<file path="config.mk">
export PLATFORM = asap7
export DESIGN_NAME = regfile_wb_arbiter
export DESIGN_NICKNAME = d
export VERILOG_FILES = /design/src/rtl/regfile_wb_arbiter.sv
export SDC_FILE = /design/constraint.sdc
export NUM_CORES = 1
export LEC_CHECK = 0
export ABC_AREA = 1
export BUFFER_PORTS_ARGS = -buffer_cell BUFx2_ASAP7_75t_R
export CAP_MARGIN = 10
export CORE_MARGIN = 2
export CORE_UTILIZATION = 41
export CORNER = BC
export DETAILED_ROUTE_END_ITERATION = 10
export PLACE_DENSITY = 0.78
export RECOVER_POWER = 100
export SLEW_MARGIN = 20
export SYNTH_ARGS = -nofsm -noshare
export SYNTH_HDL_FRONTEND = slang
export SYNTH_SLANG_ARGS = --single-unit
</file>
<file path="constraint.sdc">
# times in ps, capacitances in fF
create_clock -name clk -period 236 [get_ports clk]
set_clock_uncertainty 10 [all_clocks]
set_input_delay 59 -clock clk [delete_from_list [all_inputs] [get_ports clk]]
set_output_delay 59 -clock clk [all_outputs]
set_load 5 [all_outputs]
</file>
<file path="src/rtl/regfile_wb_arbiter.sv">
// Round-robin arbiter sharing the regfile write port among N_REQ writeback sources.
// Optional REGFILE_ARB_STATS_EN adds a conflict_cnt port counting multi-requester cycles.
module regfile_wb_arbiter #(
  parameter int N_REQ  = 3,
  parameter int ADDR_W = 5,
  parameter int DATA_W = 32
) (
  input  logic                      clk,
  input  logic                      rst,
  input  logic                      wb_stall,
  input  logic [N_REQ-1:0]          req_valid,
  output logic [N_REQ-1:0]          req_ready,
  input  logic [N_REQ*ADDR_W-1:0]   req_addr,
  input  logic [N_REQ*DATA_W-1:0]   req_data,
  output logic                      wEnable,
  output logic [ADDR_W-1:0]         wAddr,
  output logic [DATA_W-1:0]         wData
`ifdef REGFILE_ARB_STATS_EN
  ,
  output logic [31:0]               conflict_cnt
`endif
);

  localparam int PTR_W = $clog2(N_REQ);

  logic [PTR_W-1:0]  rr_ptr;
  logic [PTR_W-1:0]  gidx;
  logic              grant;
  logic [ADDR_W-1:0] g_addr;
  logic [DATA_W-1:0] g_data;

  // Scan from rr_ptr upward with wrap; first valid requester wins.
  always_comb begin : grant_sel
    int idx;
    idx       = 0;
    gidx      = '0;
    grant     = 1'b0;
    req_ready = '0;
    if (!rst && !wb_stall) begin
      for (int k = 0; k < N_REQ; k++) begin
        idx = int'(rr_ptr) + k;
        if (idx >= N_REQ) idx = idx - N_REQ;
        if (!grant && req_valid[idx]) begin
          grant = 1'b1;
          gidx  = PTR_W'(idx);
        end
      end
      if (grant) req_ready[gidx] = 1'b1;
    end
  end

  assign g_addr = req_addr[gidx*ADDR_W +: ADDR_W];
  assign g_data = req_data[gidx*DATA_W +: DATA_W];

  always_ff @(posedge clk) begin
    if (rst) begin
      wEnable <= 1'b0;
      wAddr   <= '0;
      wData   <= '0;
      rr_ptr  <= '0;
    end else if (grant) begin
      // x0 writes are consumed but never reach the regfile
      wEnable <= (g_addr != '0);
      wAddr   <= g_addr;
      wData   <= g_data;
      rr_ptr  <= (gidx == PTR_W'(N_REQ-1)) ? '0 : gidx + 1'b1;
    end else begin
      wEnable <= 1'b0;
      wAddr   <= '0;
      wData   <= '0;
    end
  end

`ifdef REGFILE_ARB_STATS_EN
  always_ff @(posedge clk) begin
    if (rst)
      conflict_cnt <= '0;
    else if ($countones(req_valid) >= 2)
      conflict_cnt <= conflict_cnt + 32'd1;
  end
`endif

endmodule

</file>
<file path="asap7_excerpts/config.mk">
# Excerpt of asap7/config.mk
# The design's config.mk overrides what is set with ?=.
export DONT_USE_CELLS          = *x1p*_ASAP7* *xp*_ASAP7*
export DONT_USE_CELLS          += SDF* ICG*
export PLACE_DENSITY ?= 0.60
export MIN_ROUTING_LAYER       ?= M2
export MIN_CLK_ROUTING_LAYER   ?= M4
export MAX_ROUTING_LAYER       ?= M7
</file>
<file path="asap7_excerpts/tech.lef">
# Excerpt of asap7/lef/asap7_tech_1x_201209.lef
LAYER M2
  TYPE ROUTING ;
  DIRECTION HORIZONTAL ;
  WIDTH 0.018 ;
  PITCH 0.045 0.036 ;
END M2
LAYER M3
  TYPE ROUTING ;
  DIRECTION VERTICAL ;
  PITCH 0.036 ;
  WIDTH 0.018 ;
END M3
LAYER M4
  TYPE ROUTING ;
  DIRECTION HORIZONTAL ;
  PITCH 0.048 ;
  WIDTH 0.024 ;
END M4
LAYER M5
  TYPE ROUTING ;
  DIRECTION VERTICAL ;
  PITCH 0.048 ;
  WIDTH 0.024 ;
END M5
LAYER M6
  TYPE ROUTING ;
  DIRECTION HORIZONTAL ;
  PITCH 0.064 ;
  WIDTH 0.032 ;
END M6
LAYER M7
  TYPE ROUTING ;
  DIRECTION VERTICAL ;
  PITCH 0.064 ;
  WIDTH 0.032 ;
  TYPE ROUTING ;
  DIRECTION VERTICAL ;
END M7
# Excerpt of asap7/lef/asap7sc7p5t_28_R_1x_220121a.lef
SITE asap7sc7p5t
  CLASS CORE ;
  SIZE 0.054 BY 0.270 ;
END asap7sc7p5t
</file>
<file path="asap7_excerpts/setRC.tcl">
# Excerpt of asap7/setRC.tcl
# Resistance in kohm and capacitance in fF, per um of wire. Final timing uses extracted values instead.
set_layer_rc -layer M2 -resistance 4.62311E-02 -capacitance 1.84542E-01
set_layer_rc -layer M3 -resistance 3.63251E-02 -capacitance 1.53955E-01
set_layer_rc -layer M4 -resistance 2.03083E-02 -capacitance 1.89434E-01
set_layer_rc -layer M5 -resistance 1.93005E-02 -capacitance 1.71593E-01
set_layer_rc -layer M6 -resistance 1.18619E-02 -capacitance 1.76146E-01
set_layer_rc -layer M7 -resistance 1.25311E-02 -capacitance 1.47030E-01
set_wire_rc -signal -resistance 3.23151E-02 -capacitance 1.73323E-01
set_wire_rc -clock -resistance 5.13971E-02 -capacitance 1.44549E-01
</file>
<file path="asap7_excerpts/cells.lib">
/* An excerpt, not the whole library; the values are those that the flow read. Cells: for some kinds
   of gate, the type with the most instances after synthesis of the first run. Some cells of the
   worst setup path after synthesis of the first run are included. Some of that path's arcs have
   their delay table, in full. The other tables are samples, cut to their first index points. All
   files have the units and conditions of the first. Other cells, attributes and tables are omitted.
   */
/* asap7/lib/NLDM/asap7sc7p5t_AO_RVT_FF_nldm_211120.lib.gz */
library (asap7sc7p5t_AO_RVT_FF_nldm_211120) {
  delay_model : table_lookup;
  capacitive_load_unit (1,ff);
  leakage_power_unit : "1pW";
  time_unit : "1ps";
  voltage_unit : "1V";
  input_threshold_pct_fall : 50;
  input_threshold_pct_rise : 50;
  nom_temperature : 0;
  nom_voltage : 0.77;
  output_threshold_pct_fall : 50;
  output_threshold_pct_rise : 50;
  slew_lower_threshold_pct_fall : 10;
  slew_lower_threshold_pct_rise : 10;
  slew_upper_threshold_pct_fall : 90;
  slew_upper_threshold_pct_rise : 90;
  operating_conditions (PVT_0P77V_0C) {
    process : 1;
    temperature : 0;
    voltage : 0.77;
  }
  cell (AO21x1_ASAP7_75t_R) {
    area : 0.08748;
    leakage_power () {
      value : 82.0151;
    }
    pin (Y) {
      direction : output;
      function : "(A1 * A2) + (B)";
    }
    pin (A1) {
      direction : input;
      capacitance : 0.620008;
    }
    pin (A2) {
      direction : input;
      capacitance : 0.634173;
    }
    pin (B) {
      direction : input;
      capacitance : 0.634463;
    }
  }
}
/* asap7/lib/NLDM/asap7sc7p5t_INVBUF_RVT_FF_nldm_220122.lib.gz */
library (asap7sc7p5t_INVBUF_RVT_FF_nldm_211120) {
  lu_table_template (delay_template_7x7_x1) {
    variable_1 : input_net_transition;
    variable_2 : total_output_net_capacitance;
  }
  cell (INVx1_ASAP7_75t_R) {
    area : 0.04374;
    leakage_power () {
      value : 32.6162;
    }
    pin (Y) {
      direction : output;
      function : "!A";
      timing () {
        related_pin : "A";
        timing_sense : negative_unate;
        timing_type : combinational;
        cell_rise (delay_template_7x7_x1) {
          index_1 ("5, 10, 20, 40, 80, 160, 320");
          index_2 ("0.72, 1.44, 2.88, 5.76, 11.52, 23.04, 46.08");
          values ( \
            "5.14806, 7.10554, 10.9386, 18.4988, 33.611, 63.8098, 124.057", \
            "6.61307, 8.77241, 12.5882, 20.1878, 35.2695, 65.3812, 125.717", \
            "8.68634, 11.5546, 16.0743, 23.6779, 38.7117, 68.7532, 129.057", \
            "11.5826, 15.3862, 21.4407, 30.6086, 45.8807, 76.0423, 136.01", \
            "15.5679, 20.7902, 28.861, 41.2033, 59.6935, 89.9615, 149.886", \
            "21.3729, 28.3053, 39.0587, 55.8996, 80.5968, 117.616, 178.899", \
            "30.1036, 39.2435, 53.6985, 75.924, 109.691, 159.007, 233.942" \
          );
        }
      }
    }
    pin (A) {
      direction : input;
      capacitance : 0.683716;
    }
  }
}
/* asap7/lib/NLDM/asap7sc7p5t_OA_RVT_FF_nldm_211120.lib.gz */
library (asap7sc7p5t_OA_RVT_FF_nldm_211120) {
  cell (OA21x2_ASAP7_75t_R) {
    area : 0.10206;
    leakage_power () {
      value : 118.393;
    }
    pin (Y) {
      direction : output;
      function : "(A1 * B) + (A2 * B)";
    }
    pin (A1) {
      direction : input;
      capacitance : 0.618357;
    }
    pin (A2) {
      direction : input;
      capacitance : 0.64849;
    }
    pin (B) {
      direction : input;
      capacitance : 0.636321;
    }
  }
}
/* asap7/lib/NLDM/asap7sc7p5t_SIMPLE_RVT_FF_nldm_211120.lib.gz */
library (asap7sc7p5t_SIMPLE_RVT_FF_nldm_250407) {
  lu_table_template (delay_template_7x7) {
    variable_1 : input_net_transition;
    variable_2 : total_output_net_capacitance;
  }
  cell (NAND2x1_ASAP7_75t_R) {
    area : 0.08748;
    pin (Y) {
      direction : output;
      function : "(!A) + (!B)";
      timing () {
        related_pin : "B";
        timing_sense : negative_unate;
        timing_type : combinational;
        cell_fall (delay_template_7x7) {
          index_1 ("5, 10, 20, 40, 80, 160, 320");
          index_2 ("0.72, 1.44, 2.88, 5.76, 11.52, 23.04, 46.08");
          values ( \
            "5.07962, 6.60964, 9.56679, 15.401, 26.994, 50.1675, 96.4414", \
            "6.2146, 8.04685, 11.0664, 16.9149, 28.5445, 51.6913, 98.0291", \
            "7.52647, 9.95867, 13.8238, 19.9753, 31.6101, 54.7895, 101.113", \
            "9.01385, 12.2779, 17.3905, 25.3686, 37.7962, 60.9974, 107.375", \
            "10.4924, 14.7092, 21.5665, 32.2384, 48.427, 73.4517, 119.847", \
            "11.2839, 16.9624, 26.0131, 40.2937, 61.8858, 94.5008, 144.766", \
            "10.0819, 17.6799, 29.8127, 48.5209, 77.6413, 121.129, 186.739" \
          );
        }
      }
    }
    pin (A) {
      direction : input;
      capacitance : 1.07898;
    }
    pin (B) {
      direction : input;
      capacitance : 1.08055;
    }
  }
}
/* asap7/lib/NLDM/asap7sc7p5t_SEQ_RVT_FF_nldm_220123.lib */
library (asap7sc7p5t_SEQ_RVT_FF_nldm_220123) {
  lu_table_template (delay_template_7x7) {
    variable_1 : input_net_transition;
    variable_2 : total_output_net_capacitance;
  }
  power_lut_template (passive_power_template_7x1) {
    variable_1 : input_transition_time;
  }
  cell (DFFHQNx1_ASAP7_75t_R) {
    area : 0.2916;
    leakage_power () {
      value : 150.698;
    }
    pin (QN) {
      direction : output;
      function : "IQN";
      timing () {
        related_pin : "CLK";
        timing_sense : non_unate;
        timing_type : rising_edge;
        cell_rise (delay_template_7x7) {
          index_1 ("5, 10, 20, 40, 80, 160, 320");
          index_2 ("0.72, 1.44, 2.88, 5.76, 11.52, 23.04, 46.08");
          values ( \
            "33.7549, 37.0862, 42.5329, 51.6495, 67.6078, 98.0141, 158.312", \
            "35.3278, 38.6193, 44.0722, 53.2093, 69.1807, 99.5755, 159.863", \
            "37.8917, 41.225, 46.6707, 55.7888, 71.7458, 102.15, 162.447", \
            "41.5975, 44.9369, 50.3807, 59.4977, 75.4545, 105.863, 166.15", \
            "46.4214, 49.7606, 55.2055, 64.3239, 80.2705, 110.691, 170.977", \
            "52.6827, 56.0193, 61.4665, 70.5944, 86.5556, 116.977, 177.287", \
            "60.1412, 63.481, 68.9239, 78.0464, 94.0076, 124.42, 184.711" \
          );
        }
      }
    }
    pin (CLK) {
      direction : input;
      capacitance : 0.52201;
      internal_power () {
        when : "(!D * !QN)";
        fall_power (passive_power_template_7x1) {
          index_1 ("5, 10");
          values ( \
            "0.729938, 0.724046" \
          );
        }
      }
    }
    pin (D) {
      direction : input;
      capacitance : 0.62135;
    }
    ff (IQN,IQNN) {
      clocked_on : "CLK";
      next_state : "!D";
    }
  }
}
</file>
* Cells and area after synthesis of the first run, for the excerpt's cell types *
instances and area
  cell              number  total area (um^2)
  OA21x2            65      6.634
  INVx1             55      2.406
  DFFHQNx1          40      11.664
  AO21x1            36      3.149
  NAND2x1           10      0.875
  other types (17)  100     9.404
  all cells         306     34.132

* Worst setup path after synthesis of the first run, arc by arc *
Ideal clock, no wire load.

start of the path
  path kind = flip-flop to output port
  clock arrival at the launching flip-flop = 0.0 ps

arcs
  cell      arc        transitions   slew at the input (ps)  output load (fF)  cell delay (ps)
  DFFHQNx1  CLK -> QN  rise -> rise  0.0                     6.72              52.7
  INVx3     A -> Y     rise -> fall  47.4                    3.68              12.2
  NAND2x1   B -> Y     fall -> rise  15.6                    1.79              12.6
  INVx1     A -> Y     rise -> fall  23.0                    0.52              6.9
  OR5x1     C -> Y     fall -> fall  8.1                     1.08              31.9
  NAND2x1   B -> Y     fall -> rise  13.3                    1.08              9.7
  NAND2x1   B -> Y     rise -> fall  11.7                    5.28              16.4
  INVx1     A -> Y     fall -> rise  31.1                    3.73              21.6
  BUFx3     A -> Y     rise -> rise  28.7                    10.64             26.5

at the end point
  arrival = 190.6 ps
  required time = 167.0 ps
  setup slack = -23.6 ps

==> results.ini, run 1 <==
[min_path]
hp-class = in -> reg

[detailed_routing]
firstDrtPassIters = 3
wl_m2_um = 387
dr_wl_m3_um = 461
vias = 3321
wl_m4_um = 161
vias_per_cell = 6.016
drt_iter0_drc = 53
wire_per_inst_um = 2.005
ant_nets = 0
drc = 0
wirelength_um = 1107

[clocking]
ctsHoldBuffers = 0
cts_max_level = 2
insertion_delay_ps = 38
cts_buffers = 5
cts-root-buf = BUFx2
cts_tree = done
clock_sinks = 40
clk_path_buf_depth = 2
clk_pin_slew_worst_paths_ps = 24

[timing]
hold_viol_final = 0
grt_setup_unrepaired = yes
fin_crit_sh_pct = 124.3
fin_crit_ps = 293.4
slew_viol_final = 0
finalSetupViolCount = 41
worst_hold_slack_ps = 28.29
slew_headroom_pct = 79.31
fmax_mhz = 3408
worst_pin_slew_ps = 66.21
fin_ws_ps = -57.42

[layout]
multiInputGateArea_um2 = 18.65
layout.cells.non_filler = 552
final_nets = 603
drive_above_1_share_pct = 59.26
mostFrequentLayoutCells = BUFx2 (160), OA21x2 (65), INVx1 (54), DFFHQNx1 (38), AO21x1 (35)
fillers = 470
final_common_cell = BUFx2
antennaDiodeCount = 0
seq_area_um2 = 11.69
areaGrowthSynthToFinish_pct = 51.90

[worst_setup_path]
worstSetupEndpointType = primary output
r2r_slack_ps = -47
path_class = reg -> out
cp_data_required_time_ps = 167
cp_data_arrival_time_ps = 224
critical_path.max_fanout = 4
start_kind = flip-flop

[job]
max_cap_viol_count = 0

[logic_synthesis]
synth_fp_nets = 423
synth-seq-area-share_pct = 34.17
syn_inst = 306
synth_warnings = 1
synth_area_leaders = DFFHQNx1 (34%), OA21x2 (19%), AO21x1 (9.2%)
ys_types = 22
synth_seq_cells = 40
netlist.top_cell.by_area = DFFHQNx1
netlist.area_leader.share_pct = 34.17
syn-cell-area_um2 = 34.13
syn_area_per_cell_um2 = 0.1115

[pwr]
p_total_w = 0.0006676
powerDensity_nw_per_um2 = 12880
power.leakage_nw = 36.47
power.internal_w = 0.0004659
power_switching_share_pct = 30.20
p_switching_w = 0.0002016
seqPwrFrac_pct = 41.5
combPwrFrac_pct = 36.8
power_frac_clock_pct = 21.7
irDropWorstVdd_mv = 3.920

[placed_design]
hpwl_um = 887.2
portBuffers = 157
place_congestion = 0.5455
dp.cells = 533

[die]
die_x_um = 13.12
initial_utilization_pct = 42.23
rows = 33
die_h_um = 13.12
boundaryPins = 158
dieArea_um2 = 172.2
design.core.area_um2 = 80.83

[grt]
overflow = 0
grt_pass1_vias = 3188
grt_max_degree = 36
grt.total_usage_pct = 7.452
grt_first_pass_wirelength_um = 1657

[run_status]
status = finished with violations
violations = setup timing

[critical path, cell delays in order (launching register included)]
cell and delay [ps]:
DFFHQNx2 57, BUFx3 20, NAND3x1 15, NAND2x1 10
NOR2x1 10, NAND3x1 11, NAND2x1 12, OAI21x1 11
BUFx3 19, INVx3 6, BUFx6f 13
[power by group through the flow]
stage               combinational (W)  clock [W]  sequential, W
finish                       0.000246   0.000145       0.000277
global route                 0.000255   0.000155       0.000278
CTS                          0.000235   0.000147       0.000277
detailed placement           0.000226          0       0.000287
global placement             0.000224          0       0.000287
floorplan                    0.000143          0       0.000286
[final timing paths]
kind                          startpoint                      to  depth (start not counted)
setup / recovery  rr_ptr[1]$_SDFFE_PP0P_            req_ready[1]                         10
hold / removal                       rst  rr_ptr[1]$_SDFFE_PP0P_                          3
setup reg to reg  rr_ptr[0]$_SDFFE_PP0P_      wEnable$_SDFF_PP0_                         17
hold reg to reg   rr_ptr[1]$_SDFFE_PP0P_  rr_ptr[1]$_SDFFE_PP0P_                          3
[logic make-up (layout without fill, tap and decap cells)]
kind of cell,after synthesis,count (layout),share of synthesized area (%)
flip-flops,40,40,34.17
buffers and inverters,79,259,12.60
AND/OR/NAND/NOR,73,73,19.95
XOR/XNOR,1,1,0.5126
AO/OA/AOI/OAI,113,113,32.76
[final cells by class]
cell class | instances | area share (%)
multi-input cells | 187 | 35.97
repair buffers | 193 | 31.27
flip-flops and latches | 40 | 22.55
inverters | 59 | 5.202
well taps | 66 | 3.712
clock buffers | 7 | 1.294
[timing repair]
action,4_1_cts,5_1_grt
setup buffers,5,6
gates resized for setup,25,21
pin swaps,6,25
cloned,2,1
endpoints found under the setup margin,33,41
[state kept, by name, summed over array words and instances (netlist names)]
signal / count
wAddr: 5
rr_ptr: 2
wEnable: 1
wData: 32
[metal layers]
layer / track usage (%) / share of wire [%] / up-vias
M7: 0 / 0 / -
M6: 0 / 0 / 0
M5: 4.076 / 8.7 / 0
M4: 4.453 / 15 / 83
M3: 12.78 / 42 / 286
M2: 15.56 / 35 / 1597
M1: - / - / 1355
[metrics by stage]
stage,setup slack (ps),area [µm²],utilization (%),setup TNS (ps)
floorplan,-12.70,34.38,-,-205.0
global placement,-31.20,48.41,59.88,-817.9
detailed placement,-32.55,48.41,59.88,-876.3
CTS,-57.49,50.49,62.46,-703.0
global route,-68.86,51.85,64.14,-1633
finish,-57.42,51.85,64.14,-1226
[cell usage after synthesis]
library cell  count
OA21x2           65
INVx1            55
DFFHQNx1         40
AO21x1           36
AND3x1           34
BUFx2            13
NOR2x1           11
OAI21x1          11
NAND2x1          10
AND2x2            6
BUFx3             5
NAND3x1           4
OR2x2             4
INVx2             3
OR5x1             2
AOI21x1           1
BUFx4f            1
BUFx6f            1
INVx3             1
NAND2x2           1
OR4x1             1
XOR2x1            1
No activity file was read; power rests on OpenSTA's default activity.
==> inputs of run 2 (changes only) <==
--- a/config.mk
+++ b/config.mk
@@ -6,13 +6,12 @@
 export NUM_CORES = 1
 export LEC_CHECK = 0
 export ABC_AREA = 1
-export BUFFER_PORTS_ARGS = -buffer_cell BUFx2_ASAP7_75t_R
 export CAP_MARGIN = 10
 export CORE_MARGIN = 2
 export CORE_UTILIZATION = 41
 export CORNER = BC
 export DETAILED_ROUTE_END_ITERATION = 10
-export PLACE_DENSITY = 0.78
+export DONT_BUFFER_PORTS = 1
 export RECOVER_POWER = 100
 export SLEW_MARGIN = 20
 export SYNTH_ARGS = -nofsm -noshare
==> run 2 against run 1 <==
Critical path type unchanged. Sequential share of layout area is 7.3 points higher. Hold slack worse by 15 ps. The flow still finishes with violations (setup timing). Count of clock-buffer cells in the layout stayed put.
==> results.ini, run 2 (synthesis results as in run 1) <==
[clocking]
cts_max_level = 2
insertion_delay_ps = 39
cts-root-buf = BUFx2
ctsHoldBuffers = 0
cts_buffers = 5
clk_pin_slew_worst_paths_ps = 26
clk_path_buf_depth = 2
clock_sinks = 40
cts_tree = done

[die]
rows = 33
die_h_um = 13.12
initial_utilization_pct = 42.23
boundaryPins = 158
design.core.area_um2 = 80.83
die_x_um = 13.12
dieArea_um2 = 172.2

[detailed_routing]
wl_m4_um = 141
vias_per_cell = 6.848
firstDrtPassIters = 4
vias = 2698
drt_iter0_drc = 24
wl_m2_um = 339
top_layer = M5
wire_per_inst_um = 2.599
dr_wl_m3_um = 406
drc = 0
wirelength_um = 1024
ant_nets = 0

[pwr]
combPwrFrac_pct = 29.1
power.internal_w = 0.0004124
irDropWorstVdd_mv = 3.788
p_switching_w = 0.0001827
powerDensity_nw_per_um2 = 15220
power_switching_share_pct = 30.69
power_frac_clock_pct = 24.3
seqPwrFrac_pct = 46.5
power.leakage_nw = 26.39

[layout]
drive_above_1_share_pct = 39.02
top_register = wData
areaGrowthSynthToFinish_pct = 14.57
antennaDiodeCount = 0
fillers = 431
largest_reg_flops = 32
final_common_cell = OA21x2
design_area_um2 = 39.10
final_nets = 445
reg_top3 = wData x32, wAddr x5, rr_ptr x2
mostFrequentLayoutCells = OA21x2 (65), INVx1 (54), DFFHQNx1 (38), AO21x1 (35), AND3x1 (33)

[grt]
grt_first_pass_wirelength_um = 1520
grt.total_usage_pct = 6.968
grt_max_degree = 29
overflow = 0
grt_pass1_vias = 2668

[worst_setup_path]
start_kind = flip-flop
critical_path.max_fanout = 4
cp_data_required_time_ps = 167
r2r_cells = 16
path_class = reg -> out
cp_data_arrival_time_ps = 214
worstSetupEndpointType = primary output

[placed_design]
hpwl_um = 834.2
portBuffers = 0
place_congestion = 0.5582
dpl_worst_slack_ps = -7.383
dpl-instance-area_um2 = 37.28

[timing]
tns_ps = -588.4
worst_pin_slew_ps = 57.08
slew_headroom_pct = 82.16
hold_viol_final = 0
fin_crit_sh_pct = 119.9
fin_crit_ps = 283.0
slew_viol_final = 0
fmax_mhz = 3534
finalSetupViolCount = 41
fin_ws_ps = -47.00
grt_setup_unrepaired = yes

[run_status]
violations = setup timing
status = finished with violations

[min_path]
hold_path_depth = 2
hp-class = in -> reg

[job]
max_cap_viol_count = 0

-- run 2: cell count changes in the layout (fill, tap and decap cells not counted), sizes merged --
cell	delta
BUF	-158
-- run 2: critical path, cell delays in order (launching register included) --
cell,delay (ps)
DFFHQNx2,53
INVx2,13
NAND2x1,14
NOR2x1,11
NOR2x1,9
NAND2x1,9
NAND3x1,12
NAND2x1,9
OAI21x1,16
AND3x4,27
-- run 2: repair_timing --
action / CTS / global route
pin swaps: 1 / 0
setup endpoints to repair: 35 / 41
cloned: 2 / 0
setup buffers: 5 / 3
resized for setup: 10 / 2
-- run 2: per-layer routing --
layer	global-route usage [%]	vias to the layer above
M1	-	1038
M5	5.620	0
M6	0	0
M3	11.84	258
M7	0	-
M2	12.84	1300
M4	4.476	102
-- run 2: stage by stage --
step / total power [W] / hold WS [ps] / util, % / std cells
final: 0.0005951 / 12.98 / 48.38 / 394
after global routing: 0.0006150 / 10.24 / 48.38 / 394
after CTS: 0.0005999 / 12.12 / 47.98 / 391
after detailed placement: 0.0004546 / 57.80 / 46.12 / 377
after global placement: 0.0004540 / 57.84 / 46.12 / 377
after floorplan: 0.0004293 / 57.08 / - / 306
-- run 2: power groups by stage --
stage          clock (W)  combinational, W  sequential [W]
2_1_floorplan          0          0.000143        0.000286
3_3_place_gp           0          0.000167        0.000287
3_5_place_dp           0          0.000168        0.000287
4_1_cts         0.000150          0.000173        0.000277
5_1_grt         0.000156          0.000181        0.000278
6_report        0.000145          0.000173        0.000277
-- run 2: worst paths after layout --
check | from | end | slack, ps
max | rr_ptr[1]$_SDFFE_PP0P_ | req_ready[0] | -47
min | rst | rr_ptr[0]$_SDFFE_PP0P_ | 13
max reg2reg | rr_ptr[1]$_SDFFE_PP0P_ | wEnable$_SDFF_PP0_ | -28
min reg2reg | rr_ptr[1]$_SDFFE_PP0P_ | rr_ptr[1]$_SDFFE_PP0P_ | 67
-- run 2: area by class of cell --
| type | count | area [µm²] | area share [%] |
|---|---|---|---|
| clock buffers | 7 | 0.6707 | 1.715 |
| inverters | 59 | 2.668 | 6.823 |
| multi-input cells | 187 | 18.36 | 46.94 |
| flip-flops and latches | 40 | 11.69 | 29.90 |
| well taps | 66 | 1.925 | 4.922 |
| repair buffers | 35 | 3.791 | 9.694 |
==> inputs of run 3 (changes only) <==
==> constraint.sdc (replaced) <==
# times in ps, capacitances in fF
create_clock -name clk -period 236 [get_ports clk]
set_clock_uncertainty 10 [all_clocks]
set_input_delay 35.4 -clock clk [delete_from_list [all_inputs] [get_ports clk]]
set_output_delay 35.4 -clock clk [all_outputs]
set_load 5 [all_outputs]
==> run 3 against run 2 <==
The run still ends with setup timing unresolved. Routed wire length rose by 11%. Highest routed layer unchanged. Die area unchanged. Hold slack lost 11 ps. Largest cell class unchanged. Fmax grew 2.5%. Clock power is 3% lower. Sequential power about the same.
==> results.ini, run 3 (synthesis results as in run 1) <==
[run_status]
status = finished with violations
violations = setup timing

[layout]
top_register = wData
layout.cells.non_filler = 496
final_common_cell = BUFx2
final_nets = 546
mostFrequentLayoutCells = BUFx2 (104), OA21x2 (65), INVx1 (55), DFFHQNx1 (38), AO21x1 (35)
utilization_pct = 59.04
areaGrowthSynthToFinish_pct = 39.81
largest_reg_flops = 32
reg_top3 = wData x32, wAddr x5, rr_ptr x2
drive_above_1_share_pct = 53.49
antennaDiodeCount = 0

[timing]
slew_viol_final = 0
fin_ws_ps = -40.03
finalSetupViolCount = 39
fin_crit_ps = 276.0
fmax_mhz = 3623
fin_crit_sh_pct = 117.0
worst_pin_slew_ps = 49.80
slew_headroom_pct = 84.44
hold_viol_final = 0
grt_setup_unrepaired = yes

[pwr]
irDropWorstVdd_mv = 2.913
power.leakage_nw = 32.87
powerDensity_nw_per_um2 = 13580

[die]
rows = 33
dieArea_um2 = 172.2
die_h_um = 13.12
initial_utilization_pct = 42.23
design.core.area_um2 = 80.83
boundaryPins = 158
die_x_um = 13.12

[worst_setup_path]
cp_data_arrival_time_ps = 231
worstSetupEndpointType = primary output
start_kind = flip-flop
critical_path.max_fanout = 5
path_class = reg -> out
cp_data_required_time_ps = 191

[job]
max_cap_viol_count = 0

[grt]
grt_first_pass_wirelength_um = 1675
grt_max_degree = 23
m4_usage_pct = 4.476
grt_use_m2_pct = 13.27
overflow = 0
grt.busiest_layer = M3
grt.total_usage_pct = 7.517
grt_pass1_vias = 3109
grt_util_m3_pct = 13.40

[detailed_routing]
wire_per_inst_um = 2.296
vias_per_cell = 6.393
drt_iter0_drc = 68
vias = 3171
firstDrtPassIters = 3
wirelength_um = 1139
drc = 0
ant_nets = 0

[clocking]
cts_buffers = 5
insertion_delay_ps = 40
cts_max_level = 2
cts-root-buf = BUFx2
clk_pin_slew_worst_paths_ps = 29
clk_path_buf_depth = 2
clock_sinks = 40
cts_tree = done

[placed_design]
place_congestion = 0.5677
hpwl_um = 831.4
portBuffers = 0
dp.cells = 376

[min_path]
hp-class = in -> reg

## run 3: through the flow
stage	setup WS, ps	total power [W]	instance area, µm²	TNS, ps	hold slack, ps
2_1_floorplan	-5.977	0.0004281	34.16	-127.8	33.48
3_3_place_gp	-6.997	0.0004497	36.83	-79.45	34.81
3_5_place_dp	-9.608	0.0004502	36.83	-125.3	34.47
4_1_cts	-35.33	0.0006296	45.96	-159.2	0.4777
5_1_grt	-46.82	0.0006677	47.72	-682.5	0.4478
6_report	-40.03	0.0006482	47.72	-432.0	2.325
## run 3: routing by layer
layer / part of all wire, % / wire [µm] / vias up
M7: 0 / 0 / -
M6: 0 / 0 / 0
M5: 13 / 143 / 0
M4: 13 / 146 / 103
M3: 43 / 489 / 271
M2: 32 / 359 / 1555
M1: - / - / 1242
## run 3: final cells by class
cell class	instances	area, µm²
tap	66	1.925
multi-input combinational	188	18.88
clock buffer	7	0.5978
clock inverter	1	0.07290
sequential	40	11.69
timing repair buffer	135	11.88
fill	415	33.11
inverter	59	2.668
## run 3: repair_timing
item,4_1_cts,5_1_grt
endpoints found under the setup margin,33,42
cloned,0,5
setup buffers,8,4
pin swaps,2,15
hold buffers,98,0
gates resized for setup,13,26
hold endpoints to repair,36,0
## run 3: worst paths after layout
kind | start | endpoint | slack (ps) | cells after the start
max reg2reg | rr_ptr[0]$_SDFFE_PP0P_ | wEnable$_SDFF_PP0_ | -36 | 13
min reg2reg | rr_ptr[0]$_SDFFE_PP0P_ | rr_ptr[0]$_SDFFE_PP0P_ | 81 | 4
min | req_data[24] | wData[24]$_SDFF_PP0_ | 2 | 2
max | rr_ptr[0]$_SDFFE_PP0P_ | req_ready[1] | -40 | 8
## run 3: critical path: stages (launching register included)
cell and delay [ps]:
DFFHQNx2 58, INVx3 12, BUFx3 16, OR5x1 39, INVx1 13, OAI21x1 11
BUFx6f 17, INVx2 7, BUFx6f 14
## run 3: where the power goes
part / switching (W) / internal, W
Combinational: 0.000111 / 0.000119
Clock: 0.0000893 / 0.0000515
Sequential: 0.00000593 / 0.000271
